File: src/rtl/sdram_arbiter.sv
// ============================================================================
// Module      : sdram_arbiter
// Description : Two-port slot arbiter (core / loader) in front of a
//               single-access SDRAM controller. Optional loader fairness
//               is enabled with the SDRAM_ARB_FAIR_EN macro.
// Revision    : 1.0 - initial release
// ============================================================================
`default_nettype none

module sdram_arbiter #(
    parameter int DATA_DLY = 6,
    parameter int MAX_WAIT = 4
) (
    input  logic        clk,
    input  logic        reset,
    input  logic        clkref,
    input  logic        ram_ready,

    input  logic        c_req,
    input  logic [24:0] c_addr,
    input  logic        c_we,
    input  logic        c_aux,
    input  logic [7:0]  c_din,
    output logic [15:0] c_dout,
    output logic        c_ack,

    input  logic        l_req,
    input  logic [24:0] l_addr,
    input  logic        l_we,
    input  logic        l_aux,
    input  logic [7:0]  l_din,
    output logic [15:0] l_dout,
    output logic        l_ack,

    output logic [24:0] sd_addr,
    output logic        sd_we,
    output logic        sd_aux,
    output logic [7:0]  sd_din,
    input  logic [15:0] sd_dout,

    output logic        busy,
    output logic [1:0]  grant
);

    typedef enum logic [1:0] {
        ST_OFF  = 2'd0,
        ST_WAIT = 2'd1,
        ST_BUSY = 2'd2
    } state_t;

    localparam logic [1:0] GNT_NONE = 2'b00;
    localparam logic [1:0] GNT_CORE = 2'b01;
    localparam logic [1:0] GNT_LDR  = 2'b10;
    localparam logic [3:0] CNT_DONE = 4'(DATA_DLY);

    state_t      r_state;
    state_t      w_state_nxt;
    logic        r_clkref_d;
    logic [3:0]  r_cnt;
    logic [24:0] r_sd_addr;
    logic        r_sd_we;
    logic        r_sd_aux;
    logic [7:0]  r_sd_din;
    logic [15:0] r_c_dout;
    logic [15:0] r_l_dout;
    logic        r_c_ack;
    logic        r_l_ack;
    logic        r_busy;
    logic [1:0]  r_grant;

    logic        w_slot_start;
    logic        w_grant_go;
    logic        w_done;
    logic        w_pick_c;
    logic        w_pick_l;

    assign w_slot_start = clkref & ~r_clkref_d;
    assign w_grant_go   = (r_state == ST_WAIT) && ram_ready && w_slot_start;
    assign w_done       = (r_state == ST_BUSY) && (r_cnt == CNT_DONE);

`ifdef SDRAM_ARB_FAIR_EN
    localparam logic [3:0] WAIT_LIM = 4'(MAX_WAIT);

    logic [3:0] r_wait;
    logic       w_force_l;

    // A starved loader overrides core priority once it has lost MAX_WAIT slots
    assign w_force_l = l_req && (r_wait >= WAIT_LIM);
    assign w_pick_c  = c_req && !w_force_l;
    assign w_pick_l  = l_req && !w_pick_c;

    always_ff @(posedge clk or posedge reset) begin
        if (reset) begin
            r_wait <= 4'd0;
        end else if (w_grant_go) begin
            if (w_pick_l) begin
                r_wait <= 4'd0;
            end else if (l_req && (r_wait != 4'hF)) begin
                r_wait <= r_wait + 4'd1;
            end
        end
    end
`else
    logic w_unused_cfg;

    assign w_unused_cfg = (MAX_WAIT > 0);
    assign w_pick_c     = c_req;
    assign w_pick_l     = l_req && !c_req;
`endif

    always_ff @(posedge clk or posedge reset) begin
        if (reset) begin
            r_state <= ST_OFF;
        end else begin
            r_state <= w_state_nxt;
        end
    end

    always_comb begin
        w_state_nxt = r_state;
        case (r_state)
            ST_OFF: begin
                if (ram_ready) w_state_nxt = ST_WAIT;
            end
            ST_WAIT: begin
                if (!ram_ready) begin
                    w_state_nxt = ST_OFF;
                end else if (w_slot_start && (c_req || l_req)) begin
                    w_state_nxt = ST_BUSY;
                end
            end
            ST_BUSY: begin
                if (w_done) w_state_nxt = ST_WAIT;
            end
            default: w_state_nxt = ST_OFF;
        endcase
    end

    // Slot datapath: sd_* only changes on a slot start, so it is stable all slot
    always_ff @(posedge clk or posedge reset) begin
        if (reset) begin
            r_clkref_d <= 1'b0;
            r_cnt      <= 4'd0;
            r_sd_addr  <= 25'd0;
            r_sd_we    <= 1'b0;
            r_sd_aux   <= 1'b0;
            r_sd_din   <= 8'd0;
            r_c_dout   <= 16'd0;
            r_l_dout   <= 16'd0;
            r_c_ack    <= 1'b0;
            r_l_ack    <= 1'b0;
            r_busy     <= 1'b0;
            r_grant    <= GNT_NONE;
        end else begin
            r_clkref_d <= clkref;
            r_c_ack    <= 1'b0;
            r_l_ack    <= 1'b0;
            if (w_grant_go) begin
                r_cnt <= 4'd0;
                if (w_pick_c) begin
                    r_sd_addr <= c_addr;
                    r_sd_we   <= c_we;
                    r_sd_aux  <= c_aux;
                    r_sd_din  <= c_din;
                    r_grant   <= GNT_CORE;
                    r_busy    <= 1'b1;
                end else if (w_pick_l) begin
                    r_sd_addr <= l_addr;
                    r_sd_we   <= l_we;
                    r_sd_aux  <= l_aux;
                    r_sd_din  <= l_din;
                    r_grant   <= GNT_LDR;
                    r_busy    <= 1'b1;
                end else begin
                    r_sd_we   <= 1'b0;
                    r_grant   <= GNT_NONE;
                end
            end else if (r_state == ST_BUSY) begin
                r_cnt <= r_cnt + 4'd1;
                if (w_done) begin
                    if (r_grant == GNT_CORE) begin
                        r_c_dout <= sd_dout;
                        r_c_ack  <= 1'b1;
                    end else begin
                        r_l_dout <= sd_dout;
                        r_l_ack  <= 1'b1;
                    end
                    r_busy  <= 1'b0;
                    r_grant <= GNT_NONE;
                end
            end
        end
    end

    assign sd_addr = r_sd_addr;
    assign sd_we   = r_sd_we;
    assign sd_aux  = r_sd_aux;
    assign sd_din  = r_sd_din;
    assign c_dout  = r_c_dout;
    assign l_dout  = r_l_dout;
    assign c_ack   = r_c_ack;
    assign l_ack   = r_l_ack;
    assign busy    = r_busy;
    assign grant   = r_grant;

endmodule

`default_nettype wire

File: config.mk
export PLATFORM = ihp-sg13g2
export DESIGN_NAME = sdram_arbiter
export DESIGN_NICKNAME = d
export VERILOG_FILES = /design/src/rtl/sdram_arbiter.sv
export SDC_FILE = /design/constraint.sdc
export NUM_CORES = 1
export LEC_CHECK = 0
export BUFFER_PORTS_ARGS = -buffer_cell sg13g2_buf_1
export CAP_MARGIN = 10
export CORE_MARGIN = 30
export CORE_UTILIZATION = 50
export CTS_BUF_LIST = sg13g2_buf_8
export DETAILED_ROUTE_END_ITERATION = 6
export GPL_TIMING_DRIVEN = 1
export PLACE_DENSITY = 0.86
export SLEW_MARGIN = 5
export SYNTH_ARGS = -nofsm -noshare
export SYNTH_HDL_FRONTEND = slang
export SYNTH_SLANG_ARGS = --single-unit
File: constraint.sdc
create_clock -name clk -period 4.2 [get_ports clk]
set_clock_uncertainty 0.2 [all_clocks]
set_input_delay 0.42 -clock clk [delete_from_list [all_inputs] [get_ports clk]]
set_output_delay 0.42 -clock clk [all_outputs]
set_load 0.005 [all_outputs]
# == Word level (Yosys, flattened, before mapping) ==
# Index checks and enable logic that the tools add are counted.
# word_totals
register_bits,79
input_bits,92
out_inout_bits,72
wordCells,76
# op_classes
n_addsub,1
eq_ne,8
mux,33
bitwise_logic,4
n_reduce_logical,17
# ops
operator,count
25-bit 2-to-1 mux,2
2-bit 2-to-1 mux,9
1-bit 2-to-1 mux,17
8-bit 2-to-1 mux,2
4-bit 2-to-1 mux,2
4-bit AND reduction,2
3-bit by 2-bit != test with 1-bit output (second input constant),2
2-bit case mux with 3 select lines,1
3-bit AND reduction,2
2-bit nonzero test,3
1-bit logical AND,5
4-bit by 1-bit adder with 4-bit output (second input constant),1
2-bit by 1-bit equality test with 1-bit output (second input constant),2
4-bit by 3-bit equality test with 1-bit output (second input constant),1
2-bit != test (second input constant),2
2-bit AND reduction,2
1-bit inverter,3
2-bit equality test (second input constant),1
2-bit zero test,1
1-bit bitwise AND,1
1-bit zero test,1
1-bit logical OR,1

# == Logic depth before layout (Yosys ltp) ==
# Gate-level depths: netlist of run 1.
# logic_depth
ltp_word,6
ltp_mapped,7
depth_no_buf,4

# == Least setup slack after synthesis of run 1 ==
# OpenSTA, ideal clock, no wires.
# synth_path
kind,input to register
from,in clkref
to,reg r_sd_addr[0] (netlist: sd_addr[0])
setup_ps,126
arrival_ps,1076
required_ps,3874
path_slack_ps,2798
stages,7
path_buffers,3
cell_sequence,nand3b_1 buf_1 or3_1 buf_2 buf_1 nand2_1 o21ai_1
# synth_between
elab_chain_cells,3
# synth_rtl
item,line,text
from (decl),16,"input logic clkref,"
1-bit bitwise AND,77,assign w_slot_start = clkref & ~r_clkref_d;
1-bit logical AND,78,assign w_grant_go = (r_state == ST_WAIT) && ram_ready && w_slot_start;
2-bit AND reduction (no source line),n/a,
to (signal assigned),161,r_sd_addr <= c_addr;
to (signal assigned),168,r_sd_addr <= l_addr;
to (decl),60,logic [24:0] r_sd_addr;
# Every way passes these cells.
# A chain may end at the register's enable or synchronous reset.

# == Worst setup path after layout of run 1 ==
# layout_path
from,in clkref
to,reg r_sd_addr[12] (netlist: sd_addr[12])
# Same word-level chain as after synthesis.

==> qor.txt, run 1 <==
Max-fanout violation count -> 1
First-pass GRT wire length -> 23.8 mm
FMAX -> 595 MHz
Final wirelength -> 16.3 mm
Clock network fraction of design power -> 24.3%
Power Dens Cells -> 246 nW/µm²
CP cell instances -> buf_1 > nand3b_1 > or2_1 > buf_1 > buf_1 > buf_1 > o21ai_1
# port buffers -> 163
Most frequent cell after synthesis -> dfrbpq_1
Root buffer cell -> buf_8
Top post-synthesis cells by count -> dfrbpq_1, o21ai_1, nand2_1
I/O pins -> 164
Failing checks -> fanout limit
Setup Fix Bufs, Post-CTS -> 0
Antenna cells -> 0
DP Worst Slack -> 2.31 ns
Data required, critical path -> 4.09 ns
Class of the worst hold path -> register to register
Setup Crit Path Kind -> primary input to register
Slew Viols, Final -> 0
Top post-synthesis cells by area -> dfrbpq_1, mux2_1, o21ai_1
CTS tree -> built
Syn Nets -> 414
Final worst slack -> 2.52 ns
Pint -> 1.61 mW
Metal2 WL -> 8.23 mm
Net Sw Frac -> 18.4%
Wire per inst -> 31.5 µm
TritonCTS Sinks -> 79
Via count -> 3002
Core area -> 12400 µm²
Primary FF master, synth -> dfrbpq_1
Final HPWL from detailed placement -> 13.8 mm
TritonCTS Buffers -> 17
Synth-to-layout area growth -> 24.9%
Average via count per standard cell -> 5.82
Mean Syn Cell Area -> 19.9 µm²
Metal4 Wirelength -> 291 µm
Mapped cell area -> 6420 µm²
Outcome -> finished with violations
Final TNS setup -> 0 ns
Worst path slowest cell -> or2_1
Setup-failing EPs final -> 0
Worst-path fanout max -> 8
Netlist cell types -> 27
Max clock buf depth -> 2
CP peak stage delay -> 0.25 ns
Vias in the first global route -> 3159
First-pass detailed-route iteration total -> 4
Clock Latency Late Sink -> 0.23 ns
Critical Path Most Common Cell -> buf_1
Largest net degree at the start of global routing -> 17
Sequential share of the synthesized area -> 60.3%
Post-layout util -> 64.9%
Register bit total from synthesis -> 79
Flop-to-flop setup slack -> 2.56 ns
Tcrit/Tclk final -> 40.0%
GPL Wtd Cong -> 0.600
Crit end category -> register
Worst hold slack -> 0.0802 ns
Die X -> 173 µm
Slew HR -> 87.5%
Die area -> 30000 µm²
H-Tree Depth -> 4
Period minus WS final -> 1.68 ns
Yosys Warn Count -> 1
Final Hold Viols -> 0
Initial antenna violation count -> 0
Share of layout cells above drive strength 1 -> 4.84%
Rows -> 29
Tapcell Cnt -> 0
Initial cell density of the core -> 51.9%
DRC errors left -> 0
LEAKAGE -> 322 nW
Logic pwr share -> 12.2%
Die height -> 173 µm
Synth top area share -> 60.3%
Share of power burned in registers -> 63.6%
Gr ovfl total -> 0
Worst Tran Pin Value -> 0.313 ns
Number of buffers inserted by hold repair at cts -> 0
Max cap viols -> 0
DR iter-0 viols -> 162
Layout Nets -> 609
Worst path arrival time -> 1.57 ns
Metal4 GRT Util -> 0.102%
Busiest grt layer -> Metal2
RSZ-0062 raised after global routing -> no
Total Routing Usage GR -> 7.24%
Grt Metal2 use -> 17.5%
NetSw -> 0.363 mW
Metal3 usage -> 12.0%
Metal3 Routed Length -> 7.73 mm
CTS resizes -> 0
Area leader, netlist -> dfrbpq_1
Peak supply drop -> 0.00366 V
Syn Inst Count -> 322
CTS clk-pin slew, worst paths -> 0.03 ns
Critical path launch point type -> primary input
Final ANT Viol Nets -> 0
worst max-delay path: cells and delay by family:
family | cells | cell delay [ns]
compound gates | 1 | 0.12
simple gates | 2 | 0.49
buf+inv | 4 | 0.55
cell usage in the layout, fill, tap and decap left out, types with 5 or more instances in the layout:
cell and instances:
nand2b_1 5, mux2_2 7, or2_1 8, a22oi_1 27, nand2_1 31, inv_1 15
mux2_1 25, a221oi_1 8, dfrbpq_1 79, buf_8 17, nor2_1 18, o21ai_1 36
buf_1 200, nor2b_1 22
final timing paths:
kind	startpoint	to	depth (start not counted)
worst max-delay path	clkref	sd_addr[12]	7
worst min-delay path	sd_addr[20]	sd_addr[20]	2
worst max register to register	r_state[0]	sd_addr[12]	6
worst min register to register	sd_addr[20]	sd_addr[20]	2
max in group asynchronous	reset	l_dout[6]	5
min in group asynchronous	reset	sd_addr[20]	2
metrics by stage:
stage	instances	power [mW]	instance area, µm²
floorplan	322	1.36	6420
CTS	516	1.99	8020
global route	516	2.05	8020
detailed placement	498	1.51	7610
finish	516	1.97	8020
global placement	498	1.49	7610
final cells by class:
class / count / area, µm²
Inverter: 14 / 76.2
Timing Repair Buffer: 200 / 1450
Clock buffer: 17 / 401
Multi-Input combinational cell: 205 / 2220
Sequential cell: 79 / 3870
Fill cell: 613 / 4350
Clock inverter: 1 / 5.44
cells by family after synthesis:
family / after synthesis / synth area share, %
simple gates: 96 / 12.5
flops: 79 / 60.3
compound gates: 73 / 11.9
buf+inv: 38 / 5.26
mux: 32 / 9.24
xor+xnor: 4 / 0.904
flip-flops by register name, indices dropped and copies added (netlist names):
| register | flops |
|---|---|
| sd_we | 1 |
| l_dout | 16 |
| sd_addr | 25 |
| r_cnt | 4 |
| c_dout | 16 |
| l_ack | 1 |
| sd_din | 8 |
| grant | 2 |
| r_state | 2 |
| sd_aux | 1 |
| busy | 1 |
| r_clkref_d | 1 |
| c_ack | 1 |
power groups by stage:
stage | logic [mW] | registers, mW | clock network (mW)
after floorplan | 0.106 | 1.26 | 0
after global placement | 0.239 | 1.26 | 0
after detailed placement | 0.245 | 1.26 | 0
after CTS | 0.247 | 1.25 | 0.485
after global routing | 0.272 | 1.26 | 0.513
final | 0.240 | 1.25 | 0.478
metal layers:
layer,up-vias,part of all wire (%)
Metal1,1570,-
Metal2,1371,51
Metal3,61,48
Metal4,0,1.8
Metal5,-,0
(Power assumes the default switching activity.)
==> inputs of run 2 (changes only) <==
ABC_AREA = 1   (was unset)
CORE_UTILIZATION = 46   (was 50)
PLACE_DENSITY = 0.82   (was 0.86)
clock period = 1.4 ns   (was 4.2 ns; I/O delays follow)
==> run 2 against run 1 <==
  * The run still ends with fanout limit unresolved
  * Power grew to 3.8 times the previous value
  * Wire length increased by 33%
  * Die area increased by 11%
  * Hold slack worse by 0.067 ns
  * Non-clock buffer count increased by 115
  * Clock power grew to 3.0 times the previous value
  * Via count up 44%
  * Synthesized cell count grew 46%
  * Combinational power rose to 7.1 times the previous value
  * Cell count is 49% higher
  * Critical path depth rose by 2
  * Critical endpoint is now sd_addr[19]
  * Highest routed layer is now Metal5
==> qor.txt, run 2 <==
Yosys Warn Count -> 1 (unchanged)
Worst-path fanout max -> 8 (unchanged)
Final HPWL from detailed placement -> 15.5 mm (+12%)
Syn Nets -> 562 (+36%)
Largest net degree at the start of global routing -> 17 (unchanged)
Period minus WS final -> 1.36 ns
# port buffers -> 163 (unchanged)
Register bit total from synthesis -> 79 (unchanged)
Most frequent cells in the layout -> buf_1, nand2_1, dlygate4sd3_1
TritonCTS Sinks -> 79 (unchanged)
Total Routing Usage GR -> 8.65% (+1.4 points)
LEAKAGE -> 368 nW (+14%)
Antenna cells -> 0 (unchanged)
Root buffer cell -> buf_8
Slew Viols, Final -> 0 (unchanged)
Share of layout cells above drive strength 1 -> 6.10% (+1.3 points)
Layout Nets -> 863 (+42%)
Primary FF master, synth -> dfrbpq_1
Clock Latency Late Sink -> 0.22 ns (about the same)
Die area -> 33400 µm² (+11%)
Initial antenna violation count -> 0 (unchanged)
Gr ovfl total -> 0 (unchanged)
Area leader, netlist -> dfrbpq_1
Critical path launch point type -> primary input
Worst Tran Pin Value -> 0.240 ns (-0.0722 ns)
Rows -> 32 (+10%)
Max-fanout violation count -> 1 (unchanged)
Metal3 usage -> 13.5% (+1.5 points)
Final std cells w/o fill -> 770 (+49%)
CTS tree -> built
Most frequent cell after synthesis -> nand2_1
Reg2reg path depth -> 5 (-1)
Class of the worst hold path -> primary input to asynchronous set/reset pin
H-Tree Depth -> 4 (unchanged)
Core area -> 14800 µm² (+20%)
Synth top area share -> 55.7% (-4.5 points)
Top post-synthesis cells by area -> dfrbpq_1, nand2_1, nand3_1
CTS clk-pin slew, worst paths -> 0.03 ns (about the same)
Max reg flops -> 25 (unchanged)
Placed Instances -> 669 (+34%)
Sequential share of the synthesized area -> 55.7% (-4.5 points)
Post-layout util -> 69.4% (+4.5 points)
FMAX -> 737 MHz
Data required, critical path -> 1.30 ns (-2.79 ns)
Final Hold Viols -> 0 (unchanged)
Flop-to-flop setup slack -> 0.11 ns (-2.45 ns)
Final ANT Viol Nets -> 0 (unchanged)
Max clock buf depth -> 2 (unchanged)
Die X -> 183 µm (+5.5%)
Setup-failing EPs final -> 0 (unchanged)
Via count -> 4322 (+44%)
Die height -> 183 µm (+5.5%)
First-pass GRT wire length -> 32.0 mm (+35%)
Syn Inst Count -> 470 (+46%)
Metal4 GRT Util -> 0.450% (+0.35 points)
Worst path arrival time -> 1.26 ns (-0.31 ns)
Tapcell Cnt -> 0 (unchanged)
TritonCTS Buffers -> 17 (unchanged)
Outcome -> finished with violations
R2r startpoint -> grant[0]
DR iter-0 viols -> 316 (+95%)
Failing checks -> fanout limit
Grt Metal2 use -> 21.6% (+4.2 points)
Tcrit/Tclk final -> 96.9%
Synth-to-layout area growth -> 47.9%
Slew HR -> 90.4% (+2.9 points)
Busiest grt layer -> Metal2
GPL Wtd Cong -> 0.619 (+3.1%)
DRC errors left -> 0 (unchanged)
Vias in the first global route -> 4322 (+37%)
Final wirelength -> 21.7 mm (+33%)
Max cap viols -> 0 (unchanged)
Netlist cell types -> 16 (-41%)
First-pass detailed-route iteration total -> 4 (unchanged)
I/O pins -> 164 (unchanged)
Setup Fix Bufs, Post-CTS -> 0 (unchanged)
Top post-synthesis cells by count -> nand2_1, dfrbpq_1, inv_1
Setup Crit Path Kind -> primary input to register
Mean Syn Cell Area -> 14.8 µm² (-26%)
Initial cell density of the core -> 46.9% (-5.0 points)
Wire per inst -> 28.1 µm (-11%)
Peak supply drop -> 0.0122 V (+230%)
Power Dens Cells -> 736 nW/µm² (+200%)
Mapped cell area -> 6950 µm² (+8.1%)
Crit end category -> register
Critical R2R Capture -> c_dout[2]
Most common cell after layout, fill and taps aside -> buf_1
Average via count per standard cell -> 5.61 (-3.5%)
run 2: cell types whose count changed in the layout (fill, tap and decap cells not counted), sizes merged, moves of 27 or more:
cell and delta:
nand4 +32, dlygate4sd3 +84, nand2 +150, a22oi -27, inv +32, mux2 -32
buf +31, nand3 +39
run 2: where the power goes:
group / total [mW] / switching (mW) / internal, mW
clock network: 1.45 / 0.569 / 0.884
logic: 1.70 / 0.937 / 0.760
registers: 4.41 / 0.298 / 4.11
total: 7.56 / 1.80 / 5.75
run 2: critical path, stage by stage:
cell           delay [ns]
buf_1                0.08
buf_2                0.13
buf_4                0.14
buf_4                0.12
nand2_1              0.08
o21ai_1              0.05
dlygate4sd3_1        0.39
nand3_1              0.08
nand2_1              0.06
run 2: how the worst max path moves through the flow:
stage                     slack (ns)  cells past startpoint          end  startpoint
after floorplan                 0.16                      1         busy       reset
after global placement          0.17                      5    c_dout[3]    grant[0]
after detailed placement        0.15                      7  sd_addr[18]   ram_ready
after global routing           -0.02                      8  sd_addr[19]      clkref
final                           0.04                      9  sd_addr[19]       c_req
after CTS                       0.01                      8  sd_addr[18]   ram_ready
run 2: metrics by stage:
step	cell area (µm²)	setup TNS, ns	hold slack [ns]	setup slack, ns	power [mW]
after floorplan	6950	0	-0.0278	0.165	5.03
after global placement	8440	0	0.0413	0.173	5.86
after detailed placement	8440	0	0.0550	0.147	5.92
after CTS	10200	0	0.00207	0.0125	7.55
after global routing	10300	-0.0318	0.0154	-0.0186	7.93
final	10300	0	0.0129	0.0434	7.56
run 2: area by class of cell:
class	count	area, µm²
clock buffer	17	401
clock inverter	1	5.44
fill	682	4540
inverter	46	252
multi-input combinational	312	2560
sequential	79	3870
timing repair buffer	315	3180
run 2: timing repair:
action	in CTS	in global routing
hold buffers	84	0
endpoints found under the hold margin	68	0
setup endpoints to repair	0	42
resized for setup	0	18
run 2: cell families (layout without fill, tap and decap cells):
logic type / count (synthesis) / after routing / share of synthesized area [%]
AND/OR/NAND/NOR: 276 / 276 / 32.1
flip-flops: 79 / 79 / 55.7
buffers and inverters: 79 / 379 / 7.50
AO/OA/AOI/OAI: 36 / 36 / 4.70
run 2: routing by layer:
layer / routed length [µm] / share of wire [%]
Metal2: 11000 / 51
Metal5: 2 / 0.0092
Metal3: 9570 / 44
Metal4: 1080 / 5.0
==> inputs of run 3 (changes only) <==
ABC_AREA = unset   (was 1)
CORE_UTILIZATION = 45   (was 46)
==> run 3 against run 2 <==
  * The flow still finishes with violations (fanout limit)
  * Count of clock-buffer cells in the layout unchanged
  * Cell area down 6.6%
  * Global-route usage down 0.60 points
  * Cell count down 20%
  * Largest cell class unchanged
==> qor.txt, run 3 (synthesis gave the netlist of run 1 again) <==
Final TNS setup -> 0 ns (unchanged)
Setup Crit Path Kind -> primary input to register
TritonCTS Sinks -> 79 (unchanged)
Period minus WS final -> 1.32 ns (-0.0338 ns)
CTS tree -> built
Most common cell after layout, fill and taps aside -> buf_1
DR iter-0 viols -> 243 (-23%)
Flop-to-flop setup slack -> 0.09 ns (-0.02 ns)
Worst-path fanout max -> 8 (unchanged)
Average via count per standard cell -> 5.65 (+0.70%)
Slew HR -> 90.9% (+0.53 points)
Root buffer cell -> buf_8
Final HPWL from detailed placement -> 14.3 mm (-7.3%)
First-pass GRT wire length -> 27.9 mm (-13%)
Overall power -> 6.15 mW (-19%)
Worst Hold Path EP -> r_state[0]
Placed Instances -> 516 (-23%)
Total Routing Usage GR -> 8.05% (-0.60 points)
Largest net degree at the start of global routing -> 17 (unchanged)
Max cap viols -> 0 (unchanged)
Post-layout util -> 68.7% (-0.62 points)
Worst Tran Pin Value -> 0.227 ns (-0.0133 ns)
Gr ovfl total -> 0 (unchanged)
Critical R2R Capture -> c_dout[8]
Hold Path Cell Cnt -> 4
Antenna cells -> 0 (unchanged)
Final std cells w/o fill -> 618 (-20%)
Critical path launch point type -> primary input
Initial antenna violation count -> 0 (unchanged)
TritonCTS Buffers -> 17 (unchanged)
Setup-failing EPs final -> 0 (unchanged)
Die X -> 179 µm (-1.9%)
Placed cell area -> 7800 µm² (-7.6%)
Final worst slack -> 0.0772 ns (+0.0338 ns)
Initial cell density of the core -> 46.0% (-0.87 points)
Finished Cell Area -> 9590 µm² (-6.6%)
Synth-to-layout area growth -> 49.3%
Data required, critical path -> 1.29 ns (about the same)
Class of the worst hold path -> primary input to register
Vias in the first global route -> 3486 (-19%)
Wire per inst -> 31.4 µm (+12%)
Clock Latency Late Sink -> 0.22 ns (about the same)
DRC errors left -> 0 (unchanged)
Tapcell Cnt -> 0 (unchanged)
Worst path arrival time -> 1.21 ns (-0.05 ns)
Max clock buf depth -> 2 (unchanged)
Power Dens Cells -> 641 nW/µm² (-13%)
Max reg flops -> 25 (unchanged)
Via count -> 3493 (-19%)
Share of layout cells above drive strength 1 -> 7.28% (+1.2 points)
Failing checks -> fanout limit
CTS clk-pin slew, worst paths -> 0.03 ns (about the same)
Worst Hold Launch -> l_req
Max-fanout violation count -> 1 (unchanged)
Core area -> 13900 µm² (-5.8%)
Rows -> 31 (-3.1%)
FMAX -> 756 MHz (+2.6%)
First-pass detailed-route iteration total -> 4 (unchanged)
GPL Wtd Cong -> 0.581 (-6.1%)
Die height -> 179 µm (-1.9%)
Most frequent cells in the layout -> buf_1, dlygate4sd3_1, dfrbpq_1
H-Tree Depth -> 4 (unchanged)
Reg2reg path depth -> 5 (unchanged)
# port buffers -> 163 (unchanged)
RSZ-0062 raised after global routing -> no
Final wirelength -> 19.4 mm (-10%)
Tcrit/Tclk final -> 94.5% (-2.4 points)
DP Worst Slack -> 0.0647 ns (-0.0824 ns)
Final ANT Viol Nets -> 0 (unchanged)
Crit end category -> register
Peak supply drop -> 0.0120 V (-1.5%)
R2r startpoint -> r_state[0]
Slew Viols, Final -> 0 (unchanged)
LEAKAGE -> 357 nW (-3.2%)
Worst hold slack -> 0.00847 ns (-0.00442 ns)
Die area -> 32200 µm² (-3.7%)
Layout Nets -> 711 (-18%)
Final Hold Viols -> 0 (unchanged)
I/O pins -> 164 (unchanged)
Outcome -> finished with violations
-- run 3: changes by cell type in the layout (fill, tap and decap cells not counted), moves of 5 or more --
cell	previous run	this run
nand2_1	180	31
mux2_2	0	7
nor2_1	8	18
a22oi_1	0	27
mux2_1	0	25
a221oi_1	0	8
nor2b_1	2	22
nand4_1	33	1
or2_1	0	8
nand3_1	42	3
inv_1	46	14
buf_2	16	11
-- run 3: critical path, stage by stage --
cell and delay (ns):
buf_1 0.08, buf_1 0.20, buf_2 0.18, a22oi_1 0.09, dlygate4sd3_1 0.42, o21ai_1 0.10
-- run 3: power by group --
part | total [mW] | switching [mW] | internal [mW]
registers | 3.77 | 0.173 | 3.59
clock network | 1.45 | 0.568 | 0.884
logic | 0.926 | 0.433 | 0.493
-- run 3: worst max path at each step --
stage | start | end | slack, ns | depth (start not counted)
floorplan | r_state[0] | c_dout[0] | 0.15 | 7
global placement | r_state[0] | l_dout[12] | 0.11 | 5
detailed placement | r_state[0] | l_dout[14] | 0.06 | 5
CTS | ram_ready | sd_din[7] | 0.03 | 7
global route | ram_ready | sd_addr[6] | 0.01 | 7
finish | l_req | sd_addr[16] | 0.08 | 6
-- run 3: metal layers --
metal | routed length, µm | part of all wire [%] | up-vias | track usage [%]
Metal1 | - | - | 1774 | -
Metal3 | 7750 | 40 | 132 | 11.3
Metal5 | 0 | 0 | - | 0
Metal2 | 10800 | 55 | 1587 | 21.9
Metal4 | 921 | 4.7 | 0 | 0.268
-- run 3: area by class of cell --
type / instances / area, µm²
clock buffer: 17 / 401
clock inverter: 1 / 5.44
fill: 628 / 4360
inverter: 14 / 78.0
multi-input combinational: 205 / 2230
sequential: 79 / 3870
timing repair buffer: 302 / 3010
-- run 3: what timing repair did --
item | 4_1_cts | 5_1_grt
resized for setup | 0 | 5
setup buffers | 0 | 1
endpoints found under the setup margin | 0 | 33
hold buffers | 83 | 0
endpoints found under the hold margin | 70 | 0
